`config.mk`:
```
export PLATFORM = ihp-sg13g2
export DESIGN_NAME = g2_run_ctrl_flat
export DESIGN_NICKNAME = d
export VERILOG_FILES = /design/src/rtl/g2_run_ctrl_if.sv /design/src/rtl/g2_run_ctrl.sv /design/src/flat_wrapper.sv
export SDC_FILE = /design/constraint.sdc
export NUM_CORES = 1
export LEC_CHECK = 0
export ABC_AREA = 1
export BUFFER_PORTS_ARGS = -buffer_cell sg13g2_buf_2
export CORE_MARGIN = 24
export CORE_UTILIZATION = 60
export DETAILED_ROUTE_END_ITERATION = 16
export PLACE_DENSITY = 0.81
export SLEW_MARGIN = 15
export SYNTH_ARGS = -nofsm -noshare
export SYNTH_HDL_FRONTEND = slang
export SYNTH_SLANG_ARGS = --single-unit
```
`constraint.sdc`:
```
create_clock -name clk -period 4.41 [get_ports clk]
set_input_delay 0.2205 -clock clk [delete_from_list [all_inputs] [get_ports clk]]
set_output_delay 0.2205 -clock clk [all_outputs]
set_load 0.03 [all_outputs]
```
`src/rtl/g2_run_ctrl_if.sv`:
```
// Valid/ready handshake bundle between the sources, the g2 core and the host.
// The run controller only gates these lines; no data passes through it.
interface g2_run_ctrl_if;
    logic a1_src_v;
    logic a1_src_r;
    logic a1_v;
    logic a1_r;
    logic a2_src_v;
    logic a2_src_r;
    logic a2_v;
    logic a2_r;
    logic g2_v;
    logic g2_r;
    logic host_v;
    logic host_r;
    logic host_last;

    // Controller side
    modport slave (
        input  a1_src_v, a1_r, a2_src_v, a2_r, g2_v, host_r,
        output a1_src_r, a1_v, a2_src_r, a2_v, g2_r, host_v, host_last
    );

    // Sources / core / host side
    modport master (
        output a1_src_v, a1_r, a2_src_v, a2_r, g2_v, host_r,
        input  a1_src_r, a1_v, a2_src_r, a2_v, g2_r, host_v, host_last
    );
endinterface

```
`src/rtl/g2_run_ctrl.sv`:
```
// Run sequencer for the g2 histogram core: clear, acquire a fixed number of a1 events,
// drain the pipeline, then stream the histogram to the host with a last-word marker.
module g2_run_ctrl #(
    parameter int unsigned CntBit   = 32,
    parameter int unsigned ClrCyc   = 2048,
    parameter int unsigned DrainCyc = 16,
    parameter int unsigned G2Words  = 2048
) (
    input  logic              clk,
    input  logic              rst,
    input  logic              start_i,
    input  logic              abort_i,
    input  logic [CntBit-1:0] cfg_events_i,
    g2_run_ctrl_if.slave      bus,
    output logic              core_rst_o,
    output logic              busy_o,
    output logic              done_o,
    output logic              aborted_o
);

    localparam int unsigned MaxCyc = (ClrCyc > DrainCyc) ? ClrCyc : DrainCyc;
    localparam int unsigned TmrW   = $clog2(MaxCyc + 1);
    localparam int unsigned RdW    = $clog2(G2Words);

    localparam logic [TmrW-1:0] ClrLast   = TmrW'(ClrCyc - 1);
    localparam logic [TmrW-1:0] DrainLast = TmrW'(DrainCyc - 1);
    localparam logic [RdW-1:0]  RdLast    = RdW'(G2Words - 1);

    typedef enum logic [2:0] {
        StIdle,
        StClear,
        StAcq,
        StDrain,
        StRead,
        StDone
    } state_e;

    state_e            state_q, state_d;
    logic [TmrW-1:0]   timer_q, timer_d;
    logic [CntBit-1:0] ev_cnt_q, ev_cnt_d;
    logic [CntBit-1:0] ev_target_q, ev_target_d;
    logic [RdW-1:0]    rd_cnt_q, rd_cnt_d;
    logic              core_rst_q, core_rst_d;
    logic              aborted_q, aborted_d;

    logic gate;
    logic rd_en;
    logic a1_hs;
    logic host_hs;

    // Both event streams share one gate so they open and close on the same cycle
    assign gate    = (state_q == StAcq) && (ev_cnt_q != ev_target_q);
    assign rd_en   = (state_q == StRead);
    assign a1_hs   = bus.a1_src_v & bus.a1_r & gate;
    assign host_hs = bus.g2_v & bus.host_r & rd_en;

    assign bus.a1_src_r  = bus.a1_r & gate;
    assign bus.a1_v      = bus.a1_src_v & gate;
    assign bus.a2_src_r  = bus.a2_r & gate;
    assign bus.a2_v      = bus.a2_src_v & gate;
    assign bus.g2_r      = bus.host_r & rd_en;
    assign bus.host_v    = bus.g2_v & rd_en;
    assign bus.host_last = bus.g2_v & rd_en & (rd_cnt_q == RdLast);

    assign core_rst_o = core_rst_q;
    assign busy_o     = (state_q != StIdle);
    assign done_o     = (state_q == StDone);
    assign aborted_o  = aborted_q;

    always_comb begin
        state_d     = state_q;
        timer_d     = timer_q;
        ev_cnt_d    = ev_cnt_q;
        ev_target_d = ev_target_q;
        rd_cnt_d    = rd_cnt_q;
        core_rst_d  = 1'b0;
        aborted_d   = 1'b0;

        unique case (state_q)
            StIdle: begin
                if (start_i && !abort_i) begin
                    ev_target_d = cfg_events_i;
                    ev_cnt_d    = '0;
                    timer_d     = '0;
                    rd_cnt_d    = '0;
                    core_rst_d  = 1'b1;
                    state_d     = StClear;
                end
            end
            StClear: begin
                if (timer_q == ClrLast) begin
                    timer_d = '0;
                    state_d = StAcq;
                end else begin
                    timer_d    = timer_q + 1'b1;
                    core_rst_d = 1'b1;
                end
            end
            StAcq: begin
                if (a1_hs) ev_cnt_d = ev_cnt_q + 1'b1;
                // Leaves after the final handshake, or at once for a zero target
                if (ev_cnt_d == ev_target_q) state_d = StDrain;
            end
            StDrain: begin
                if (timer_q == DrainLast) begin
                    timer_d = '0;
                    state_d = StRead;
                end else begin
                    timer_d = timer_q + 1'b1;
                end
            end
            StRead: begin
                if (host_hs) begin
                    if (rd_cnt_q == RdLast) begin
                        rd_cnt_d = '0;
                        state_d  = StDone;
                    end else begin
                        rd_cnt_d = rd_cnt_q + 1'b1;
                    end
                end
            end
            StDone: state_d = StIdle;
            default: state_d = StIdle;
        endcase

        if (abort_i && (state_q != StIdle)) begin
            state_d     = StIdle;
            timer_d     = '0;
            ev_cnt_d    = '0;
            ev_target_d = '0;
            rd_cnt_d    = '0;
            core_rst_d  = 1'b0;
            aborted_d   = 1'b1;
        end
    end

    always_ff @(posedge clk or posedge rst) begin
        if (rst) begin
            state_q     <= StIdle;
            timer_q     <= '0;
            ev_cnt_q    <= '0;
            ev_target_q <= '0;
            rd_cnt_q    <= '0;
            core_rst_q  <= 1'b0;
            aborted_q   <= 1'b0;
        end else begin
            state_q     <= state_d;
            timer_q     <= timer_d;
            ev_cnt_q    <= ev_cnt_d;
            ev_target_q <= ev_target_d;
            rd_cnt_q    <= rd_cnt_d;
            core_rst_q  <= core_rst_d;
            aborted_q   <= aborted_d;
        end
    end

endmodule

```
`src/flat_wrapper.sv`:
```
// flat-port wrapper written by rule: the top's interface ports become plain ports
module g2_run_ctrl_flat 
#(
    parameter int unsigned CntBit   = 32,
    parameter int unsigned ClrCyc   = 2048,
    parameter int unsigned DrainCyc = 16,
    parameter int unsigned G2Words  = 2048
)
  (clk, rst, start_i, abort_i, cfg_events_i, core_rst_o, busy_o, done_o, aborted_o, bus_a1_src_v, bus_a1_r, bus_a2_src_v, bus_a2_r, bus_g2_v, bus_host_r, bus_a1_src_r, bus_a1_v, bus_a2_src_r, bus_a2_v, bus_g2_r, bus_host_v, bus_host_last);
  g2_run_ctrl_if bus_i ();
  input  logic clk;
  input  logic rst;
  input  logic start_i;
  input  logic abort_i;
  input  logic [CntBit-1:0] cfg_events_i;
  output logic core_rst_o;
  output logic busy_o;
  output logic done_o;
  output logic aborted_o;
  input wire logic [$bits(bus_i.a1_src_v)-1:0] bus_a1_src_v;
  input wire logic [$bits(bus_i.a1_r)-1:0] bus_a1_r;
  input wire logic [$bits(bus_i.a2_src_v)-1:0] bus_a2_src_v;
  input wire logic [$bits(bus_i.a2_r)-1:0] bus_a2_r;
  input wire logic [$bits(bus_i.g2_v)-1:0] bus_g2_v;
  input wire logic [$bits(bus_i.host_r)-1:0] bus_host_r;
  output wire logic [$bits(bus_i.a1_src_r)-1:0] bus_a1_src_r;
  output wire logic [$bits(bus_i.a1_v)-1:0] bus_a1_v;
  output wire logic [$bits(bus_i.a2_src_r)-1:0] bus_a2_src_r;
  output wire logic [$bits(bus_i.a2_v)-1:0] bus_a2_v;
  output wire logic [$bits(bus_i.g2_r)-1:0] bus_g2_r;
  output wire logic [$bits(bus_i.host_v)-1:0] bus_host_v;
  output wire logic [$bits(bus_i.host_last)-1:0] bus_host_last;
  assign bus_i.a1_src_v = bus_a1_src_v;
  assign bus_i.a1_r = bus_a1_r;
  assign bus_i.a2_src_v = bus_a2_src_v;
  assign bus_i.a2_r = bus_a2_r;
  assign bus_i.g2_v = bus_g2_v;
  assign bus_i.host_r = bus_host_r;
  assign bus_a1_src_r = bus_i.a1_src_r;
  assign bus_a1_v = bus_i.a1_v;
  assign bus_a2_src_r = bus_i.a2_src_r;
  assign bus_a2_v = bus_i.a2_v;
  assign bus_g2_r = bus_i.g2_r;
  assign bus_host_v = bus_i.host_v;
  assign bus_host_last = bus_i.host_last;
  g2_run_ctrl #(.CntBit(CntBit), .ClrCyc(ClrCyc), .DrainCyc(DrainCyc), .G2Words(G2Words)) u_core (.clk(clk), .rst(rst), .start_i(start_i), .abort_i(abort_i), .cfg_events_i(cfg_events_i), .bus(bus_i), .core_rst_o(core_rst_o), .busy_o(busy_o), .done_o(done_o), .aborted_o(aborted_o));
endmodule
```
`ihp-sg13g2_excerpts/config.mk`:
```
# Excerpt of ihp-sg13g2/config.mk
# The design's config.mk overrides what is set with ?=.
export DONT_USE_CELLS += \
sg13g2_lgcp_1 \
sg13g2_sighold \
sg13g2_slgcp_1 \
sg13g2_dfrbp_2
export MIN_ROUTING_LAYER    ?= Metal2
export MAX_ROUTING_LAYER    ?= Metal5
```
`ihp-sg13g2_excerpts/tech.lef`:
```
# Excerpt of ihp-sg13g2/lef/sg13g2_tech.lef
LAYER Metal1
  TYPE ROUTING ;
  DIRECTION HORIZONTAL ;
  PITCH 0.42 ;
  WIDTH 0.16 ;
END Metal1
LAYER Metal2
  TYPE ROUTING ;
  DIRECTION VERTICAL ;
  PITCH 0.48 ;
  WIDTH 0.20 ;
END Metal2
LAYER Metal3
  TYPE ROUTING ;
  DIRECTION HORIZONTAL ;
  PITCH 0.42 ;
  WIDTH 0.20 ;
END Metal3
LAYER Metal4
  TYPE ROUTING ;
  DIRECTION VERTICAL ;
  PITCH 0.48 ;
  WIDTH 0.20 ;
END Metal4
LAYER Metal5
  TYPE ROUTING ;
  DIRECTION HORIZONTAL ;
  PITCH 0.42 ;
  WIDTH 0.20 ;
END Metal5
# Excerpt of ihp-sg13g2/lef/sg13g2_stdcell.lef
SITE CoreSite
  CLASS CORE ;
  SIZE 0.48 BY 3.78 ;
END CoreSite
```
`ihp-sg13g2_excerpts/setRC.tcl`:
```
# Excerpt of ihp-sg13g2/setRC.tcl
# Resistance in kohm and capacitance in pF, per um of wire. Final timing uses extracted values instead.
set_layer_rc -layer Metal2 -resistance 2.53519E-03 -capacitance 1.69121E-04
set_layer_rc -layer Metal3 -resistance 1.54329E-03 -capacitance 1.82832E-04
set_layer_rc -layer Metal4 -resistance 6.31424E-04 -capacitance 1.66454E-04
set_layer_rc -layer Metal5 -resistance 6.84051E-04 -capacitance 8.57431E-05
set_wire_rc -signal -resistance 2.07259E-03 -capacitance 1.73072E-04
set_wire_rc -clock -resistance 2.48603E-03 -capacitance 1.44812E-04
```
`ihp-sg13g2_excerpts/cells.lib`:
```
/* Excerpt of the cell library that the flow read, with its values unchanged. It holds, for a
   selection of cell families, the type with the most total area after synthesis (run 1). It also
   covers part of the worst setup path after synthesis (run 1). Some of that path's arcs have their
   delay table, with only the index points near the path's slews and loads. Of an arc's conditions,
   only those that set its delay on the path are kept. Everything else is left out. */
/* ihp-sg13g2/lib/sg13g2_stdcell_typ_1p20V_25C.lib */
library (sg13g2_stdcell_typ_1p20V_25C) {
  delay_model : table_lookup;
  capacitive_load_unit (1,pf);
  leakage_power_unit : "1pW";
  time_unit : "1ns";
  voltage_unit : "1V";
  nom_temperature : 25;
  nom_voltage : 1.2;
  operating_conditions (sg13g2_stdcell_typ_1p20V_25C) {
    process : 1;
    temperature : 25;
    voltage : 1.2;
  }
  lu_table_template (TIMING_DELAY_7x7ds1) {
    variable_1 : input_net_transition;
    variable_2 : total_output_net_capacitance;
  }
  cell (sg13g2_dfrbpq_1) {
    area : 48.9888;
    cell_leakage_power : 510.516;
    pin (Q) {
      direction : "output";
      function : "IQ";
      timing () {
        related_pin : "CLK";
        timing_sense : non_unate;
        timing_type : rising_edge;
        cell_fall (TIMING_DELAY_7x7ds1) {
          index_1 ("0.0186, 0.0966");
          index_2 ("0.001, 0.0234");
          values ( \
            "0.154285, 0.209118", \
            "0.191894, 0.246853" \
          );
        }
      }
    }
    pin (CLK) {
      direction : "input";
      capacitance : 0.00276968;
    }
    pin (D) {
      direction : "input";
      capacitance : 0.00141962;
    }
    pin (RESET_B) {
      direction : "input";
      capacitance : 0.00508666;
    }
    ff (IQ,IQN) {
      clear : "RESET_B'";
      clocked_on : "CLK";
      next_state : "D";
    }
  }
  cell (sg13g2_inv_1) {
    area : 5.4432;
    cell_leakage_power : 63.0032;
    pin (Y) {
      direction : "output";
      function : "!(A)";
    }
    pin (A) {
      direction : "input";
      capacitance : 0.00286745;
    }
  }
  cell (sg13g2_nand2_1) {
    area : 7.2576;
    cell_leakage_power : 81.2456;
    pin (Y) {
      direction : "output";
      function : "!(A*B)";
      timing () {
        related_pin : "A";
        timing_sense : negative_unate;
        timing_type : combinational;
        cell_fall (TIMING_DELAY_7x7ds1) {
          index_1 ("0.0186, 0.0966");
          index_2 ("0.001, 0.0234");
          values ( \
            "0.0301493, 0.124142", \
            "0.0529312, 0.165599" \
          );
        }
      }
    }
    pin (A) {
      direction : "input";
      capacitance : 0.00288593;
    }
    pin (B) {
      direction : "input";
      capacitance : 0.00297812;
    }
  }
  cell (sg13g2_nor2_2) {
    area : 10.8864;
    pin (Y) {
      direction : "output";
      function : "!(A+B)";
      timing () {
        related_pin : "B";
        timing_sense : negative_unate;
        timing_type : combinational;
        cell_rise (TIMING_DELAY_7x7ds1) {
          index_1 ("0.0966, 0.174");
          index_2 ("0.001, 0.0234");
          values ( \
            "0.0515849, 0.133242", \
            "0.062146, 0.161613" \
          );
        }
      }
    }
    pin (A) {
      direction : "input";
      capacitance : 0.00580332;
    }
    pin (B) {
      direction : "input";
      capacitance : 0.00560432;
    }
  }
  cell (sg13g2_o21ai_1) {
    area : 9.072;
    cell_leakage_power : 126.64;
    pin (Y) {
      direction : "output";
      function : "!((A1+A2)*B1)";
    }
    pin (A1) {
      direction : "input";
      capacitance : 0.00337155;
    }
    pin (A2) {
      direction : "input";
      capacitance : 0.0033406;
    }
    pin (B1) {
      direction : "input";
      capacitance : 0.00320963;
    }
  }
  cell (sg13g2_xnor2_1) {
    area : 14.5152;
    pin (Y) {
      direction : "output";
      function : "!(A^B)";
      timing () {
        related_pin : "B";
        timing_sense : positive_unate;
        timing_type : combinational;
        when : "A";
        cell_rise (TIMING_DELAY_7x7ds1) {
          index_1 ("0.0186, 0.0966");
          index_2 ("0.001, 0.0234");
          values ( \
            "0.0680719, 0.134896", \
            "0.100331, 0.168662" \
          );
        }
      }
    }
    pin (A) {
      direction : "input";
      capacitance : 0.00562179;
    }
    pin (B) {
      direction : "input";
      capacitance : 0.00508831;
    }
  }
}
```
Word level (Yosys, flattened, before mapping). Cells that the tools add are included.

Output and inout bits: 11. Register bits: 92. Logic and storage cells: 84. Bits of input ports: 42.

$add $sub $neg: 3. Bitwise operators: 11. Equal/unequal tests: 16. Multiplexer cells: 31. Reduce and logical (&&, ||, !) cells: 16.

Operator list (number): 32-bit 2-to-1 mux (7); 32-bit one-hot mux with 2 select lines (1); 12-bit 2-to-1 mux (4); 11-bit 2-to-1 mux (4); 12-bit one-hot mux with 3 select lines (1); 32-bit by 1-bit adder with 32-bit output (second input constant) (1); 32-bit == test (1); 32-bit != test (1); 11-bit one-hot mux with 2 select lines (1); 3-bit 2-to-1 mux (7); 3-bit one-hot mux with 5 select lines (1); 12-bit by 1-bit adder with 12-bit output (second input constant) (1); 12-bit by 11-bit == test with 1-bit output (second input constant) (1); 12-bit by 4-bit == test with 1-bit output (second input constant) (1); 11-bit by 1-bit adder with 11-bit output (second input constant) (1); 1-bit AND (11); 11-bit == test (second input constant) (1); 3-bit by 1-bit != test with 1-bit output (second input constant) (3); 3-bit != test (second input constant) (3); 3-bit nonzero test (3); 3-bit by 2-bit == test with 1-bit output (second input constant) (2); 3-bit == test (second input constant) (2); 2-bit AND reduction (3); 6-bit AND reduction (1); other kinds (9) (15).

Depth between registers and ports, before layout. Gate-level depths: netlist (run 1).

Depth in word-level cells: 9. Mapped depth: 35. Gate-level depth less buffers: 34.

Least setup slack after synthesis (run 1). Ideal clock, no wire load.

Path kind: register to register. Start point: register u_core.ev_cnt_q[13]. End point: register u_core.state_q[2]. Setup time: 0.118 ns. Stages on the path, launching flop included: 31. Required time: 4.292 ns. Period minus slack after synthesis: 3.173 ns. Buffers on the path: 3. Data arrival time: 3.055 ns. Path slack: 1.237 ns. Cell sequence: dfrbpq_1 -> buf_8 -> xnor2_1 -> nand2_1 -> nor2_1 -> nand2_2 -> nor2_2 -> nand2_2 -> nand4_1 -> nor3_2 -> nand4_1 -> nor3_2 -> nand4_1 -> nor3_2 -> nand4_1 -> buf_4 -> nor3_2 -> nand4_1 -> buf_4 -> nor3_2 -> nand3_1 -> nor2_2 -> xnor2_1 -> nor2_1 -> nand2_1 -> nand2_1 -> nand2_2 -> nand2_2 -> nand2_2 -> nand2_1 -> nand2_1.

Longest elaborated chain between the ends: 8. Elaborated cells on any way between the ends: 9. Classes of those cells: add/sub: 1; eq/ne: 3; mux: 2; bitwise: 1; reduce/logical: 2.

Ends and longest elaborated chain: from (decl) (RTL line g2_run_ctrl.sv:40) `logic [CntBit-1:0] ev_cnt_q, ev_cnt_d;`; from (signal assigned) (RTL line g2_run_ctrl.sv:149) `ev_cnt_q <= ev_cnt_d;`; parallel branches: the longest is 3 deep, another holds 32-bit by 1-bit adder with 32-bit output; 32-bit 2-to-1 mux (*) (RTL line g2_run_ctrl.sv:100) `if (a1_hs) ev_cnt_d = ev_cnt_q + 1'b1;`; 32-bit 2-to-1 mux (*) (RTL line g2_run_ctrl.sv:79) `unique case (state_q)`; 32-bit == test (*) (RTL line g2_run_ctrl.sv:102) `if (ev_cnt_d == ev_target_q) state_d = StDrain;`; 3-bit != test (no line) (*); 6-bit AND reduction (no line) (*); to (signal assigned) (RTL line g2_run_ctrl.sv:139) `state_q <= StIdle;`; to (signal assigned) (RTL line g2_run_ctrl.sv:147) `state_q <= state_d;`; to (decl) (RTL line g2_run_ctrl.sv:38) `state_e state_q, state_d;`.

Every way passes the cells marked *. The select of a mux whose other input is x is not followed. A chain may end at the register's enable or synchronous reset.

Worst setup path in the final report (run 1).
Start point: register u_core.ev_cnt_q[26]. End point: register u_core.state_q[0].

The elaborated chain is that of the path after synthesis.

Use of the excerpt's cells after synthesis (run 1).
Cells by type: dfrbpq_1 (number 92, total area 4507.0 sq um); nand2_1 (number 140, total area 1016.1 sq um); o21ai_1 (number 76, total area 689.5 sq um); inv_1 (number 124, total area 675.0 sq um); xnor2_1 (number 43, total area 624.2 sq um); nor2_2 (number 2, total area 21.8 sq um); other types (22) (number 236, total area 2220.6 sq um); all cells (number 713, total area 9754.0 sq um).

Worst setup path after synthesis (run 1), arc by arc. Ideal clock, no wire load.

Path kind: register to register. Launch clock arrival: 0.0000 ns.

Arcs: dfrbpq_1 (arc CLK->Q, edge in and out rise->fall, slew at the input 0.0000 ns, fanout 1, output load 0.0084 pF, cell delay 0.1635 ns, output arrival 0.1635 ns); buf_8 (arc A->X, edge in and out fall->fall, slew at the input 0.0358 ns, fanout 6, output load 0.0202 pF, cell delay 0.0780 ns, output arrival 0.2415 ns); xnor2_1 (arc A->Y, edge in and out fall->fall, slew at the input 0.0238 ns, fanout 3, output load 0.0076 pF, cell delay 0.1022 ns, output arrival 0.3437 ns); nand2_1 (arc B->Y, edge in and out fall->rise, slew at the input 0.0655 ns, fanout 1, output load 0.0030 pF, cell delay 0.0486 ns, output arrival 0.3924 ns); nor2_1 (arc A->Y, edge in and out rise->fall, slew at the input 0.0352 ns, fanout 1, output load 0.0055 pF, cell delay 0.0419 ns, output arrival 0.4343 ns); nand2_2 (arc B->Y, edge in and out fall->rise, slew at the input 0.0309 ns, fanout 1, output load 0.0058 pF, cell delay 0.0356 ns, output arrival 0.4698 ns); nor2_2 (arc A->Y, edge in and out rise->fall, slew at the input 0.0274 ns, fanout 1, output load 0.0055 pF, cell delay 0.0323 ns, output arrival 0.5021 ns); nand2_2 (arc B->Y, edge in and out fall->rise, slew at the input 0.0214 ns, fanout 2, output load 0.0058 pF, cell delay 0.0325 ns, output arrival 0.5346 ns); nand4_1 (arc A->Y, edge in and out rise->fall, slew at the input 0.0256 ns, fanout 4, output load 0.0162 pF, cell delay 0.1811 ns, output arrival 0.7157 ns); nor3_2 (arc C->Y, edge in and out fall->rise, slew at the input 0.2125 ns, fanout 7, output load 0.0205 pF, cell delay 0.1906 ns, output arrival 0.9063 ns); nand4_1 (arc A->Y, edge in and out rise->fall, slew at the input 0.1845 ns, fanout 4, output load 0.0142 pF, cell delay 0.2232 ns, output arrival 1.1295 ns); nor3_2 (arc C->Y, edge in and out fall->rise, slew at the input 0.2055 ns, fanout 5, output load 0.0168 pF, cell delay 0.1696 ns, output arrival 1.2992 ns); [7 not listed]; nor3_2 (arc C->Y, edge in and out fall->rise, slew at the input 0.0323 ns, fanout 5, output load 0.0174 pF, cell delay 0.1248 ns, output arrival 2.3829 ns); nand3_1 (arc A->Y, edge in and out rise->fall, slew at the input 0.1449 ns, fanout 2, output load 0.0084 pF, cell delay 0.1320 ns, output arrival 2.5148 ns); nor2_2 (arc B->Y, edge in and out fall->rise, slew at the input 0.1107 ns, fanout 3, output load 0.0137 pF, cell delay 0.1016 ns, output arrival 2.6164 ns); xnor2_1 (arc B->Y, edge in and out rise->rise, slew at the input 0.0873 ns, fanout 1, output load 0.0030 pF, cell delay 0.1026 ns, output arrival 2.7190 ns); nor2_1 (arc B->Y, edge in and out rise->fall, slew at the input 0.0661 ns, fanout 1, output load 0.0029 pF, cell delay 0.0404 ns, output arrival 2.7594 ns); nand2_1 (arc B->Y, edge in and out fall->rise, slew at the input 0.0259 ns, fanout 1, output load 0.0029 pF, cell delay 0.0345 ns, output arrival 2.7939 ns); nand2_1 (arc A->Y, edge in and out rise->fall, slew at the input 0.0268 ns, fanout 1, output load 0.0055 pF, cell delay 0.0518 ns, output arrival 2.8458 ns); nand2_2 (arc A->Y, edge in and out fall->rise, slew at the input 0.0588 ns, fanout 1, output load 0.0057 pF, cell delay 0.0380 ns, output arrival 2.8838 ns); nand2_2 (arc A->Y, edge in and out rise->fall, slew at the input 0.0337 ns, fanout 4, output load 0.0143 pF, cell delay 0.0622 ns, output arrival 2.9460 ns); nand2_2 (arc A->Y, edge in and out fall->rise, slew at the input 0.0591 ns, fanout 2, output load 0.0059 pF, cell delay 0.0384 ns, output arrival 2.9844 ns); nand2_1 (arc A->Y, edge in and out rise->fall, slew at the input 0.0308 ns, fanout 1, output load 0.0028 pF, cell delay 0.0417 ns, output arrival 3.0261 ns); nand2_1 (arc A->Y, edge in and out fall->rise, slew at the input 0.0356 ns, fanout 1, output load 0.0014 pF, cell delay 0.0286 ns, output arrival 3.0547 ns).

Data arrival time: 3.0547 ns. Required time: 4.2921 ns. Path slack: 1.2375 ns.

==> results of run 1 <==
[placed cells by master (no fill, tap or decap), drive strengths merged]
master  instances
a21o            1
a21oi          17
a221oi          1
a22oi           5
and2            2
and3            3
buf           105
dfrbpq         92
inv           128
nand2         147
nand2b          7
nand3          46
nand3b          2
nand4           9
nor2           66
nor2b          12
nor3           29
nor4            4
o21ai          76
xnor2          43
xor2            7
[worst reg2reg max path: cells and delay by family (launching register included)]
family / cells / stage delay [ns]
XOR/XNOR: 1 / 0.17
buffers and inverters: 1 / 0.12
flip-flops: 1 / 0.24
AND/OR/NAND/NOR: 28 / 3.36
[through the flow]
step	cell area, sq um	hold WS, ns	power, mW
floorplan	9750	0.262	1.88
global placement	10200	0.270	2.05
detailed placement	10200	0.283	2.07
CTS	10700	0.0372	2.56
global route	10700	0.0171	2.69
finish	10700	0.0512	2.56
[kinds of logic (layout without fill, tap and decap cells)]
logic type / count (synthesis) / after routing / synth area share (%)
AOI/OAI and AO/OA: 100 / 100 / 9.48
buffers and inverters: 144 / 233 / 9.10
DFF: 92 / 92 / 46.2
xor gates and xnor gates: 50 / 50 / 7.44
and+or+nand+nor: 327 / 327 / 27.8
[registers in the layout, indices dropped and copies added (netlist names)]
| register | cells |
|---|---|
| u_core.ev_cnt_q | 32 |
| u_core.ev_target_q | 32 |
| u_core.timer_q | 12 |
| u_core.rd_cnt_q | 11 |
| u_core.state_q | 3 |
| u_core.aborted_o | 1 |
| u_core.core_rst_o | 1 |
[per-layer routing]
| metal | track usage [%] | wire (microns) | up-vias |
|---|---|---|---|
| Metal5 | 0 | 0 | - |
| Metal4 | 0.0730 | 776 | 0 |
| Metal3 | 11.5 | 7420 | 171 |
| Metal2 | 21.1 | 9740 | 2218 |
| Metal1 | - | - | 2505 |
[final timing paths]
check	from	end	slack, ns	depth (start not counted)
max	u_core.ev_cnt_q[26]	u_core.state_q[0]	0.40	30
min	cfg_events_i[21]	u_core.ev_target_q[21]	0.05	3
max reg2reg	u_core.ev_cnt_q[26]	u_core.state_q[0]	0.40	30
min reg2reg	u_core.rd_cnt_q[9]	u_core.rd_cnt_q[9]	0.29	2
max in group asynchronous	rst	u_core.ev_cnt_q[0]	3.05	7
min in group asynchronous	rst	u_core.rd_cnt_q[5]	0.13	2
[power by group through the flow]
| stage | sequential [mW] | combinational (mW) | clock (mW) |
|---|---|---|---|
| floorplan | 1.40 | 0.481 | 0 |
| global placement | 1.41 | 0.642 | 0 |
| detailed placement | 1.41 | 0.659 | 0 |
| CTS | 1.40 | 0.665 | 0.495 |
| global route | 1.41 | 0.750 | 0.524 |
| finish | 1.40 | 0.670 | 0.486 |
[layout make-up]
class | instances | area, sq um | share of cell area [%]
Clock inverter | 4 | 21.8 | 0.204
Sequential cell | 92 | 4510 | 42.1
Inverter | 124 | 675 | 6.31
Timing Repair Buffer | 88 | 742 | 6.94
Multi-Input combinational cell | 477 | 4360 | 40.8
Clock buffer | 17 | 392 | 3.66
==> metrics.md, run 1 <==
| Metric | Value |
|---|---|
| Synth area leader | `dfrbpq_1` |
| Pint | `1.84 mW` |
| Critical path fanouts, max | `7` |
| Post_cts resized | `0` |
| Clock share of power | `19.0%` |
| Tightest Pin Transition | `0.351 ns` |
| Layout cell share with drive strength beyond 1 | `11.0%` |
| Worst Skew | `0.00740 ns` |
| CP arrival | `4.23 ns` |
| Crit-path most repeated cell | `nand2_1` |
| Vias/cell | `6.10` |
| ANT nets after route | `0` |
| Vias post-DR | `4894` |
| Clk pin slew, worst setup/hold paths | `0.03 ns` |
| Die Ht | `176 microns` |
| Top cells by area, synth | `dfrbpq_1 (46%), nand2_1 (10%), o21ai_1 (7.1%)` |
| Peak VDD IR | `3.93 mV` |
| Outcome | `finished with violations` |
| Synth Register Bits | `92` |
| Post-layout min period | `4.01 ns` |
| Post-layout util | `67.4%` |
| Setup WS pre-CTS | `0.389 ns` |
| Max-fanout violation count | `1` |
| Cts hold-fix bufs | `0` |
| Fin nets | `842` |
| Yosys cell types | `28` |
| CTS Buf Count | `17` |
| Element type at the critical path end | `register` |
| Routed len/inst | `22.4 microns` |
| Syn_nets | `755` |
| Layout Cells excl Fill | `802` |
| Cell Area, Synth | `9750 sq um` |
| Final Worst Setup Slack | `0.404 ns` |
| Crit path largest cell delay | `0.31 ns` |
| Ys flop type | `dfrbpq_1` |
| Max-slew violations | `0` |
| NetSw | `0.714 mW` |
| Pwr/cell area | `239 nW/um^2` |
| Setup Buffers After CTS | `0` |
| Syn Area/Cell | `13.7 sq um` |
| Ports | `53` |
| IO Port Bufs | `52` |
| Sequential share of the synthesized area | `46.2%` |
| Clk buf depth | `2` |
| TritonRoute pass-1 iters | `5` |
| Setup crit start kind | `register` |
| Routability cong. | `0.536` |
| Critical Path RT | `4.63 ns` |
| Slew margin rel. | `86.0%` |
| Pin count of the biggest net entering global routing | `17` |
| Synth cell count leaders | `nand2_1 (140), inv_1 (124), dfrbpq_1 (92)` |
| First-pass GRT wire length | `28800 microns` |
| Core area | `15900 sq um` |
| FP Rows | `33` |
| Starting DRT DRC Count | `321` |
| DRC Markers | `0` |
| Violated checks | `max-fanout violations` |
| Most frequent cell after synthesis | `nand2_1` |
| Ys Warns | `1` |
| Unrepaired setup endpoints after global routing | `no` |
| Crit path buf inv count | `1` |
| Fillers | `775` |
| Vias in the first global route | `4689` |
| Setup-failing EPs final | `0` |
| Tap Count | `0` |
| Placed insts | `776` |
| TritonCTS clock tree | `built` |
| Combinational share of power | `26.2%` |
| Initial Util | `61.5%` |
| CP delay by family, top | `simple AND/OR/NAND/NOR gates` |
| Leak | `377 nW` |
| Die Area | `30800 sq um` |
| Sw frac | `27.9%` |
| Tightest Hold Check Type | `in -> reg` |
| Area fraction of the dominant cell type after synthesis | `46.2%` |
| Setup CP Type | `reg -> reg` |
| Fmax | `0.250 GHz` |
| Skew-Pair Late Insertion Delay | `0.34 ns` |
| Total gr overflow | `0` |
| Area Growth Syn to Fin | `9.67%` |
| Final wirelength | `17900 microns` |
| Diode count | `0` |
| # clock sinks | `92` |
| Critical Path Slowest Stage Cell | `nand4_1` |
| Chip width | `176 microns` |
| Final worst path period share | `90.8%` |
| Final TNS setup | `0 ns` |
| Final Hold Viols | `0` |
| Max Cap Violations | `0` |
| Root Buffer | `buf_4` |
| Initial antenna violation count | `0` |
| GRT Resource Usage Total | `7.89%` |
| Htree depth | `4` |
| Reg power frac | `54.8%` |
| HPWL after DPL | `14000 microns` |
| Cells after Synth | `713` |
Power figures use the tool's default switching activity.
==> inputs of run 2 (changes only) <==
- PLACE_DENSITY: 0.81 -> 0.94
==> run 2 against run 1 <==
Against the previous run:
- the run still ends with max-fanout violations unresolved
- sequential share of layout area did not move
- final cell count did not move
- count of clock-buffer cells in the layout did not move
- fmax fell by 1.5%
- clock skew rose by 0.0016 ns
- critical path depth did not move
- core utilization did not move
- worst hold slack improved by 0.0083 ns
- largest power group unchanged
- sequential cell count did not move
- via count fell by 0.25%
- clock power fell by 0.8%
==> metrics.md, run 2 (synthesis results as in run 1) <==
| Metric | Value |
|---|---|
| Tightest Pin Transition | `0.331 ns` |
| Metal4 Routed Length | `705 microns` |
| Violated checks | `max-fanout violations` |
| CP delay by family, top | `simple AND/OR/NAND/NOR gates` |
| FP Rows | `33` |
| DRC Markers | `0` |
| Final Hold Viols | `0` |
| IO Port Bufs | `52` |
| Pin count of the biggest net entering global routing | `17` |
| Tot Pwr | `2.56 mW` |
| Sw frac | `27.9%` |
| CP arrival | `4.29 ns` |
| Clk pin slew, worst setup/hold paths | `0.04 ns` |
| Post_cts resized | `0` |
| Setup crit start kind | `register` |
| Final worst path period share | `92.2%` |
| Htree depth | `4` |
| Critical Path RT | `4.63 ns` |
| Chip width | `176 microns` |
| Fillers | `752` |
| Core area | `15900 sq um` |
| Setup CP Type | `reg -> reg` |
| Metal2 WL | `10200 microns` |
| ANT nets after route | `0` |
| Slew margin rel. | `86.8%` |
| HPWL after DPL | `14500 microns` |
| GRT Resource Usage Total | `8.19%` |
| TritonRoute pass-1 iters | `4` |
| Initial antenna violation count | `0` |
| Crit-path most repeated cell | `nand2_1` |
| Skew-Pair Late Insertion Delay | `0.34 ns` |
| Tap Count | `0` |
| Cts hold-fix bufs | `0` |
| Commonest non-fill, non-tap cell in the layout | `nand2_1` |
| Pwr/cell area | `239 nW/um^2` |
| Area Growth Syn to Fin | `9.67%` |
| Root Buffer | `buf_4` |
| Vias in the first global route | `4741` |
| Outcome | `finished with violations` |
| Max-fanout violation count | `1` |
| Flop2flop setup slack | `0.34 ns` |
| Final TNS setup | `0 ns` |
| Worst Skew | `0.00899 ns` |
| Max Cap Violations | `0` |
| Setup Buffers After CTS | `0` |
| Leak | `384 nW` |
| Initial Util | `61.5%` |
| TritonCTS clock tree | `built` |
| Crit path buf inv count | `1` |
| Die Area | `30800 sq um` |
| Die Ht | `176 microns` |
| Commonest non-fill, non-tap cells in the layout | `nand2_1 (140), inv_1 (128), dfrbpq_1 (92), o21ai_1 (76), nor2_1 (64)` |
| Final wirelength | `18300 microns` |
| First-pass GRT wire length | `29600 microns` |
| Critical path fanouts, max | `7` |
| Clk buf depth | `2` |
| CTS Buf Count | `17` |
| Element type at the critical path end | `register` |
| Routed len/inst | `22.8 microns` |
| Ports | `53` |
| Vias/cell | `6.09` |
| Post-layout min period | `4.07 ns` |
| Critical Path Slowest Stage Cell | `nand4_1` |
| Routability cong. | `0.543` |
| Crit path largest cell delay | `0.32 ns` |
| Vias post-DR | `4882` |
| Tightest Hold Check Type | `in -> reg` |
| Clock share of power | `18.8%` |
| Largest registers | `u_core.ev_cnt_q: 32 flops, u_core.ev_target_q: 32 flops, u_core.timer_q: 12 flops` |
| Setup-failing EPs final | `0` |
| Combinational share of power | `26.2%` |
| Fin nets | `842` |
| Starting DRT DRC Count | `375` |
| Max-slew violations | `0` |
| Routed wl Metal3 | `7300 microns` |
| Fmax | `0.246 GHz` |
| NetSw | `0.713 mW` |
| Total gr overflow | `0` |
| Reg power frac | `54.9%` |
| Layout cell share with drive strength beyond 1 | `11.0%` |
| # clock sinks | `92` |
| Peak VDD IR | `3.40 mV` |
| Pint | `1.84 mW` |
| Diode count | `0` |
==> run 2: cell counts in the layout (fill, tap and decap cells not counted) <==
No cell type changed its count.
==> run 2: per-layer routing <==
metal,part of all wire (%),GRT usage [%],vias to the layer above
Metal2,56,22.2,2219
Metal3,40,11.7,155
Metal4,3.9,0.0584,4
Metal5,0.20,0,-
Metal1,-,-,2504
==> run 2: worst register-to-register path: cells and delay by family (launching register included) <==
| kind | cells | stage delay (ns) |
|---|---|---|
| xor+xnor | 1 | 0.17 |
| buf+inv | 1 | 0.12 |
| flops | 1 | 0.24 |
| simple gates | 28 | 3.43 |
==> run 2: cell type report <==
type | count | area, sq um | share of cell area [%]
sequential | 92 | 4510 | 42.1
multi-input combinational | 477 | 4360 | 40.8
timing repair buffer | 88 | 742 | 6.94
inverter | 124 | 675 | 6.31
clock buffer | 17 | 392 | 3.66
clock inverter | 4 | 21.8 | 0.204
==> run 2: through the flow <==
step	hold slack, ns	std cells	worst slack (ns)	utilization [%]	cell area (sq um)
floorplan	0.262	713	1.24	-	9750
global placement	0.275	776	0.653	64.5	10200
detailed placement	0.294	776	0.371	64.5	10200
CTS	0.0389	797	0.343	67.1	10700
global route	0.0194	802	-0.0105	67.4	10700
finish	0.0595	802	0.344	67.4	10700
==> run 2: power groups by stage <==
stage / clock network [mW] / logic, mW / registers (mW)
floorplan: 0 / 0.481 / 1.40
global placement: 0 / 0.631 / 1.41
detailed placement: 0 / 0.662 / 1.42
CTS: 0.490 / 0.666 / 1.41
global route: 0.523 / 0.748 / 1.42
finish: 0.482 / 0.670 / 1.41
==> run 2: final timing paths <==
| check | from | end | depth (start not counted) |
|---|---|---|---|
| min in group asynchronous | rst | u_core.rd_cnt_q[6] | 2 |
| hold / removal | cfg_events_i[3] | u_core.ev_target_q[3] | 3 |
| setup / recovery | u_core.ev_cnt_q[8] | u_core.state_q[0] | 30 |
| setup reg to reg | u_core.ev_cnt_q[8] | u_core.state_q[0] | 30 |
| hold reg to reg | u_core.ev_target_q[8] | u_core.ev_target_q[8] | 2 |
| max in group asynchronous | rst | u_core.ev_cnt_q[7] | 6 |
==> inputs of run 3 (changes only) <==
- CORE_UTILIZATION: 60 -> 55
- PLACE_DENSITY: 0.94 -> 0.88
==> run 3 against run 2 <==
Against the previous run:
- the flow still finishes with violations (max-fanout violations)
- count of clock-buffer cells in the layout unchanged
- total power about the same
- worst hold slack worse by 0.0011 ns
- sequential power about the same
- register-to-register slack better by 0.16 ns
- fmax up 4.1%
- worst setup slack better by 0.16 ns
- highest routed layer unchanged
==> metrics.md, run 3 (synthesis results as in run 1) <==
| Metric | Value |
|---|---|
| Max Cap Violations | `0` |
| CP arrival | `4.13 ns` |
| Worst Skew | `0.00879 ns` |
| Crit-path most repeated cell | `nand2_1` |
| Initial antenna violation count | `0` |
| Min-Delay Startpoint | `cfg_events_i[22]` |
| Routability cong. | `0.527` |
| Layout cell share with drive strength beyond 1 | `11.0%` |
| Final worst path period share | `88.6%` |
| Flop2flop setup slack | `0.50 ns` |
| Clk pin slew, worst setup/hold paths | `0.04 ns` |
| Setup WS pre-CTS | `0.334 ns` |
| Vias in the first global route | `4769` |
| Post-layout min period | `3.91 ns` |
| Final Hold Viols | `0` |
| Max-slew violations | `0` |
| Setup Buffers After CTS | `0` |
| ANT nets after route | `0` |
| Commonest non-fill, non-tap cells in the layout | `nand2_1 (140), inv_1 (128), dfrbpq_1 (92), o21ai_1 (76), nor2_1 (64)` |
| Critical path fanouts, max | `7` |
| Ports | `53` |
| Fin nets | `847` |
| Slew margin rel. | `86.4%` |
| Path depth of the worst reg2reg path | `31` |
| Setup-failing EPs final | `0` |
| Critical Path RT | `4.63 ns` |
| Tap Count | `0` |
| First-pass GRT wire length | `29800 microns` |
| IO Port Bufs | `52` |
| CTS Buf Count | `17` |
| Pwr/cell area | `238 nW/um^2` |
| Root Buffer | `buf_4` |
| Post_cts resized | `0` |
| WHS Endpoint | `u_core.ev_target_q[22]` |
| Starting DRT DRC Count | `303` |
| Largest registers | `u_core.ev_cnt_q: 32 flops, u_core.ev_target_q: 32 flops, u_core.timer_q: 12 flops` |
| Final Worst Setup Slack | `0.503 ns` |
| Skew-Pair Late Insertion Delay | `0.34 ns` |
| Critical Path Slowest Stage Cell | `nand4_1` |
| Max-fanout violation count | `1` |
| Total gr overflow | `0` |
| Tightest Hold Check Type | `in -> reg` |
| Crit path largest cell delay | `0.34 ns` |
| Vias/cell | `6.01` |
| Placed insts | `778` |
| HPWL after DPL | `14700 microns` |
| Die Ht | `181 microns` |
| Vias post-DR | `4854` |
| Violated checks | `max-fanout violations` |
| Tightest Pin Transition | `0.340 ns` |
| Commonest non-fill, non-tap cell in the layout | `nand2_1` |
| # clock sinks | `92` |
| Outcome | `finished with violations` |
| GRT Resource Usage Total | `7.61%` |
| TritonRoute pass-1 iters | `5` |
| Area Growth Syn to Fin | `10.1%` |
| Core area | `17100 sq um` |
| Initial Util | `57.1%` |
| Element type at the critical path end | `register` |
| Final TNS setup | `0 ns` |
| RR Endpoint | `u_core.state_q[2]` |
| Reg-to-Reg Start | `u_core.ev_cnt_q[13]` |
| Final wirelength | `18400 microns` |
| Cts hold-fix bufs | `0` |
| Setup crit start kind | `register` |
| Routed len/inst | `22.7 microns` |
| Die Area | `32800 sq um` |
| DRC Markers | `0` |
| Chip width | `181 microns` |
| Htree depth | `4` |
| Setup CP Type | `reg -> reg` |
| Peak VDD IR | `6.26 mV` |
| TritonCTS clock tree | `built` |
| Leak | `451 nW` |
| Diode count | `0` |
| Fillers | `881` |
| FP Rows | `34` |
| Layout Cells excl Fill | `807` |
| Clk buf depth | `2` |
| Fmax | `0.256 GHz` |
| Pin count of the biggest net entering global routing | `17` |
| Cell count of the worst hold path | `3` |
| Unrepaired setup endpoints after global routing | `no` |
-- run 3: cell count changes in the layout (fill, tap and decap cells not counted), sizes merged --
cell and delta:
buf +5
-- run 3: layout make-up --
| type | instances | area (sq um) | share of cell area [%] |
|---|---|---|---|
| clock buffers | 17 | 392 | 3.65 |
| flip-flops and latches | 92 | 4510 | 42.0 |
| multi-input cells | 477 | 4360 | 40.6 |
| clock inverters | 4 | 21.8 | 0.203 |
| inverters | 124 | 675 | 6.29 |
| repair buffers | 93 | 780 | 7.27 |
-- run 3: per-stage QoR --
stage / hold WS [ns] / power (mW) / area (sq um) / util (%)
2_1_floorplan: 0.262 / 1.88 / 9750 / -
3_3_place_gp: 0.275 / 2.05 / 10300 / 60.0
3_5_place_dp: 0.294 / 2.09 / 10300 / 60.0
4_1_cts: 0.0436 / 2.57 / 10700 / 62.4
5_1_grt: 0.00510 / 2.70 / 10700 / 62.8
6_report: 0.0584 / 2.56 / 10700 / 62.8
-- run 3: routing by layer --
metal / track usage (%) / routed length (microns) / vias to the layer above
Metal2: 19.8 / 9740 / 2183
Metal1: - / - / 2507
Metal4: 0 / 831 / 2
Metal5: 0 / 36 / -
Metal3: 11.5 / 7740 / 162
-- run 3: worst max-delay path by stage --
stage / from / endpoint / slack [ns] / depth (start not counted)
floorplan: u_core.ev_cnt_q[13] / u_core.state_q[2] / 1.24 / 30
global placement: u_core.ev_cnt_q[8] / u_core.state_q[0] / 0.62 / 29
detailed placement: u_core.ev_cnt_q[8] / u_core.state_q[0] / 0.33 / 27
CTS: u_core.ev_cnt_q[13] / u_core.state_q[0] / 0.32 / 27
global route: u_core.ev_cnt_q[3] / u_core.state_q[0] / 0.06 / 32
finish: u_core.ev_cnt_q[13] / u_core.state_q[2] / 0.50 / 31
-- run 3: where the power goes --
group	internal (mW)	switching, mW
combinational	0.236	0.438
sequential	1.33	0.0704
clock	0.276	0.205
total	1.85	0.713
-- run 3: critical path, delay by kind of cell, from the launching register on --
family	cells	cell delay [ns]
DFF	1	0.24
buffers and inverters	3	0.32
xor gates and xnor gates	1	0.16
and+or+nand+nor	27	3.07
